[src/rtl/demux_frame_sequencer_if.sv]
// demux_frame_sequencer_if
// Groups the serial frame input and the registered demux-side outputs of
// demux_frame_sequencer into one bundle.
//   start : frame start, carries address bit 0 on din in the same cycle
//   din   : serial data (addr bit 0, addr bit 1, then payload bits)
//   s0/s1 : demux select bits
//   a     : demux data bit
//   busy  : frame in progress
//   done  : pulse while the last payload bit is on a
// The master modport is the frame source; the slave modport is the sequencer.
interface demux_frame_sequencer_if;
  logic start;
  logic din;
  logic s0;
  logic s1;
  logic a;
  logic busy;
  logic done;

  modport master (
    output start, din,
    input  s0, s1, a, busy, done
  );

  modport slave (
    input  start, din,
    output s0, s1, a, busy, done
  );
endinterface

[src/rtl/demux_frame_sequencer.sv]
// demux_frame_sequencer
// Serial frame front-end for the 1:4 gate-level demux. A frame is a 2-bit
// channel address followed by PAYLOAD_LEN payload bits, all on din. The
// address is latched onto s0/s1, then the payload is streamed onto a with one
// cycle of latency, so the whole payload lands on a single demux output.
// Ports:
//   clk   : rising-edge clock
//   reset : synchronous, active-high reset
//   bus   : slave side of demux_frame_sequencer_if (start, din in;
//           s0, s1, a, busy, done out, all registered)
module demux_frame_sequencer #(
  parameter int PAYLOAD_LEN = 8
) (
  input  logic                      clk,
  input  logic                      reset,
  demux_frame_sequencer_if.slave    bus
);

  typedef enum logic [1:0] {
    IDLE    = 2'd0,
    ADDR    = 2'd1,
    PAYLOAD = 2'd2,
    FLUSH   = 2'd3
  } state_e;

  localparam logic [7:0] LAST_IDX = 8'(PAYLOAD_LEN - 1);

  state_e     state_q, state_d;
  logic       addr_lo_q, addr_lo_d;
  logic [7:0] cnt_q, cnt_d;
  logic       s0_q, s0_d;
  logic       s1_q, s1_d;
  logic       a_q, a_d;
  logic       busy_q, busy_d;
  logic       done_q, done_d;
  logic       lastBit;

  // The payload counter indexes the bit currently on din during PAYLOAD.
  assign lastBit = (cnt_q == LAST_IDX);

  // State and output registers. Everything, including the select bits, is
  // cleared on reset so a partially received frame is discarded completely.
  always_ff @(posedge clk) begin
    if (reset) begin
      state_q   <= IDLE;
      addr_lo_q <= 1'b0;
      cnt_q     <= 8'd0;
      s0_q      <= 1'b0;
      s1_q      <= 1'b0;
      a_q       <= 1'b0;
      busy_q    <= 1'b0;
      done_q    <= 1'b0;
    end else begin
      state_q   <= state_d;
      addr_lo_q <= addr_lo_d;
      cnt_q     <= cnt_d;
      s0_q      <= s0_d;
      s1_q      <= s1_d;
      a_q       <= a_d;
      busy_q    <= busy_d;
      done_q    <= done_d;
    end
  end

  // Next-state logic. A start seen in FLUSH goes straight to ADDR so
  // back-to-back frames need no idle gap; start in ADDR/PAYLOAD is ignored.
  always_comb begin
    state_d = state_q;
    unique case (state_q)
      IDLE:    if (bus.start) state_d = ADDR;
      ADDR:    state_d = PAYLOAD;
      PAYLOAD: if (lastBit) state_d = FLUSH;
      FLUSH:   state_d = bus.start ? ADDR : IDLE;
      default: state_d = IDLE;
    endcase
  end

  // Next values of the registered outputs and datapath. The select bits are
  // only written when leaving ADDR, which keeps them stable while a carries
  // payload. a defaults to 0 so it is low whenever no payload bit is staged,
  // and done is raised on the transfer of the last bit so it coincides with
  // that bit appearing on a.
  always_comb begin
    addr_lo_d = addr_lo_q;
    cnt_d     = cnt_q;
    s0_d      = s0_q;
    s1_d      = s1_q;
    a_d       = 1'b0;
    busy_d    = busy_q;
    done_d    = 1'b0;
    unique case (state_q)
      IDLE: begin
        if (bus.start) begin
          addr_lo_d = bus.din;
          busy_d    = 1'b1;
        end
      end
      ADDR: begin
        s0_d   = addr_lo_q;
        s1_d   = bus.din;
        cnt_d  = 8'd0;
        busy_d = 1'b1;
      end
      PAYLOAD: begin
        a_d    = bus.din;
        cnt_d  = cnt_q + 8'd1;
        done_d = lastBit;
      end
      FLUSH: begin
        if (bus.start) begin
          addr_lo_d = bus.din;
          busy_d    = 1'b1;
        end else begin
          busy_d    = 1'b0;
        end
      end
      default: begin
        busy_d = 1'b0;
      end
    endcase
  end

  assign bus.s0   = s0_q;
  assign bus.s1   = s1_q;
  assign bus.a    = a_q;
  assign bus.busy = busy_q;
  assign bus.done = done_q;

endmodule

[src/flat_wrapper.sv]
// flat-port wrapper written by rule: the top's interface ports become plain ports
module demux_frame_sequencer_flat 
#(
  parameter int PAYLOAD_LEN = 8
)
  (clk, reset, bus_start, bus_din, bus_s0, bus_s1, bus_a, bus_busy, bus_done);
  demux_frame_sequencer_if bus_i ();
  input  logic clk;
  input  logic reset;
  input wire logic [$bits(bus_i.start)-1:0] bus_start;
  input wire logic [$bits(bus_i.din)-1:0] bus_din;
  output wire logic [$bits(bus_i.s0)-1:0] bus_s0;
  output wire logic [$bits(bus_i.s1)-1:0] bus_s1;
  output wire logic [$bits(bus_i.a)-1:0] bus_a;
  output wire logic [$bits(bus_i.busy)-1:0] bus_busy;
  output wire logic [$bits(bus_i.done)-1:0] bus_done;
  assign bus_i.start = bus_start;
  assign bus_i.din = bus_din;
  assign bus_s0 = bus_i.s0;
  assign bus_s1 = bus_i.s1;
  assign bus_a = bus_i.a;
  assign bus_busy = bus_i.busy;
  assign bus_done = bus_i.done;
  demux_frame_sequencer #(.PAYLOAD_LEN(PAYLOAD_LEN)) u_core (.clk(clk), .reset(reset), .bus(bus_i));
endmodule
[config.mk]
export PLATFORM = ihp-sg13g2
export DESIGN_NAME = demux_frame_sequencer_flat
export DESIGN_NICKNAME = d
export VERILOG_FILES = /design/src/rtl/demux_frame_sequencer_if.sv /design/src/rtl/demux_frame_sequencer.sv /design/src/flat_wrapper.sv
export SDC_FILE = /design/constraint.sdc
export NUM_CORES = 1
export LEC_CHECK = 0
export ABC_AREA = 1
export ABC_CLOCK_PERIOD_IN_PS = 1200
export BUFFER_PORTS_ARGS = -buffer_cell sg13g2_buf_1
export CAP_MARGIN = 20
export CORE_AREA = 18 18 81 84
export CTS_BUF_LIST = sg13g2_buf_8
export DETAILED_ROUTE_END_ITERATION = 16
export DIE_AREA = 0 0 99 102
export GPL_TIMING_DRIVEN = 0
export PLACE_DENSITY = 0.51
export SLEW_MARGIN = 5
export SYNTH_ARGS = -nofsm -noshare
export SYNTH_HDL_FRONTEND = slang
export SYNTH_SLANG_ARGS = --single-unit
[constraint.sdc]
create_clock -name clk -period 1.2 [get_ports clk]
set_clock_uncertainty 0.2 [all_clocks]
set_input_delay 0.24 -clock clk [delete_from_list [all_inputs] [get_ports clk]]
set_output_delay 0.24 -clock clk [all_outputs]
set_load 0.02 [all_outputs]
==> reports/qor.yml <==
final_layout:
  post-route-util_pct: 41.45
  layout_common_cells: "buf_1 (16), tiehi (16), dfrbpq_1 (13), a21oi_1 (11), nor3_1 (10)"
  layout.nets: 118
  stdcell_area_um2: 1662
  area_growth_pct: 26.17
  drive_above_1_share_pct: 17.86
  diodes: 0
logic_synthesis:
  synth_cells: 77
  synth_warnings: 1
  ys_types: 18
  ys_ff_latch: 16
  avgSynthCellArea_um2: 17.11
  synth_area_um2: 1317
  ys_seq_area_share_pct: 59.50
clock_network:
  htree_levels: 2
  insertion_delay_ns: 0.14
  cts_buffer_depth: 2
  clkTransAtPathRegs_ns: 0.02
  clkSinkCount: 16
  cts_root_buffer: "buf_8"
  holdBufCountCts: 0
  cts_tree: "built"
  numCtsBuffers: 5
sta:
  postLayoutSetupSlackWorst_ns: 0.09959
  worst_pin_slew_ns: 0.1654
  min_period_over_period_pct: 91.70
  hold_viol: 0
  slew_headroom_pct: 93.40
  min_period_ns: 1.100
  fmax_mhz: 908.8
  drv_fanout: 0
  setup_violations: 0
  maxSlewViolCount: 0
pwr:
  clkPwrFrac_pct: 35.6
  seqPwrFrac_pct: 59.6
  p_switching_uw: 192.8
  power.combinational.fraction_pct: 4.8
  peakVddDrop_mv: 5.510
  leakage_nw: 150.1
  sw_frac_of_total_pct: 15.23
  power.internal_mw: 1.073
  finalPower_mw: 1.266
  power_density_nw_per_um2: 761.9
floorplan:
  core_region_area_um2: 4010
  initial_core_util_pct: 32.85
  die_w_um: 99
  die_h_um: 102
  n_tap_cell: 0
  std_cell_rows: 17
  boundaryPins: 9
  dieArea_um2: 10100
status:
  status: "finished clean"
flow_run:
  max-cap-violations: 0
global_routing:
  grtUsageTotal_pct: 3.296
  grt_pass1_vias: 620
  grt_max_degree: 9
  gr-total-overflow: 0
  grt_antenna_before_repair: 0
  grt_pass1_wl_mm: 3.434
routing:
  viasPerCell: 5.250
  metal2Wirelength_mm: 1.069
  dr.pass1.iters: 2
  drt-total-wl_mm: 1.945
  wire_per_inst_um: 17.37
  drc: 0
  drtIter0Drc: 51
  vias: 588
  wl_metal3_um: 875
  wl_metal4_um: 0
  ant_nets: 0
setup_path:
  crit_type: "reg2reg"
  end_kind: "flop"
  r2r_cells: 8
  regToRegSetupSlack_ns: 0.1
  critical_path_required_ns: 1.02
  r2r_end: "u_core.cnt_q[7]"
  reg2reg_from: "u_core.state_q[0]"
  worstSetupStartpointType: "flop"
  crit_path_start: "u_core.state_q[0]"
  cp.arrival_ns: 0.92
  cp_max_fo: 6
placement:
  pre_cts_slack_ns: 0.07958
  hpwl_mm: 1.484
  portBuffers: 8
  place_area_um2: 1499
  place.gp.congestion: 0.4512
min_path:
  holdPathEnd: "u_core.bus.a"
  hold_class: "in2reg"
  min-delay-start: "bus_din"
  whs_path_depth: 3
[cell type report]
class | count | area, um^2
multi-input combinational | 49 | 453.6
timing repair buffer | 15 | 108.9
buffer | 1 | 7.258
tie | 16 | 116.1
fill | 268 | 2348
inverter | 10 | 68.95
sequential | 16 | 789.3
clock buffer | 5 | 117.9
[what timing repair did]
action	4_1_cts	5_1_grt
setup buffers	0	5
gates resized for setup	0	5
endpoints found under the setup margin	0	3
hold endpoints to repair	0	0
[sequential cells by signal (all words and copies together), names as in the netlist]
name,count
u_core.bus.s1,1
u_core.bus.busy,1
u_core.cnt_q,8
u_core.bus.a,1
u_core.bus.s0,1
u_core.addr_lo_q,1
u_core.bus.done,1
u_core.state_q,2
[how the worst max path moves through the flow]
stage                 endpoint
2_1_floorplan  u_core.cnt_q[7]
3_3_place_gp   u_core.cnt_q[7]
3_5_place_dp   u_core.cnt_q[7]
4_1_cts        u_core.cnt_q[7]
5_1_grt        u_core.cnt_q[7]
6_report       u_core.cnt_q[7]
[logic make-up after synthesis]
| family | after synthesis | synth area share, % |
|---|---|---|
| other cells | 1 | 0.5510 |
| compound gates | 14 | 9.642 |
| simple gates | 35 | 24.79 |
| flops | 16 | 59.50 |
| buf+inv | 11 | 5.510 |
[power groups by stage]
stage / registers (mW) / clock network, mW / logic (mW)
after floorplan: 0.763 / 0 / 0.0343
after global placement: 0.759 / 0 / 0.0555
after detailed placement: 0.759 / 0 / 0.0569
after CTS: 0.754 / 0.458 / 0.0570
after global routing: 0.756 / 0.486 / 0.0706
final: 0.755 / 0.450 / 0.0607
[stage by stage]
stage / TNS [ns] / instances / hold slack [ns]
2_1_floorplan: 0 / 92 / 0.06439
3_3_place_gp: 0 / 100 / 0.07494
3_5_place_dp: 0 / 102 / 0.08672
4_1_cts: 0 / 107 / 0.08438
5_1_grt: -0.001877 / 112 / 0.09638
6_report: 0 / 112 / 0.08658
[layer usage]
layer | up-vias | part of all wire (%) | global-route usage [%]
Metal3 | 0 | 45 | 5.425
Metal1 | 321 | - | -
Metal4 | 0 | 0 | 0
Metal2 | 267 | 55 | 7.992
Metal5 | - | 0 | 0
[critical path, cell delays in order (launching register included)]
cell and delay (ns):
dfrbpq_2 0.18, inv_4 0.03, nand2_2 0.10, inv_4 0.05, nand3_1 0.12, nor2b_2 0.11
nand2_2 0.07, nand2_2 0.03, nor2b_2 0.09
[synthesized netlist by cell type (all sizes together)]
library cell / instances / area, um^2
a21oi: 11 / 99.79
buf: 1 / 7.258
dfrbpq: 16 / 783.8
inv: 10 / 65.32
nand2: 9 / 79.83
nand3: 2 / 18.14
nand4: 1 / 10.89
nor2: 6 / 47.17
nor2b: 5 / 52.62
nor3: 11 / 107.0
nor4: 1 / 10.89
o21ai: 3 / 27.22
tiehi: 1 / 7.258
No activity file was read; power rests on OpenSTA's default activity.
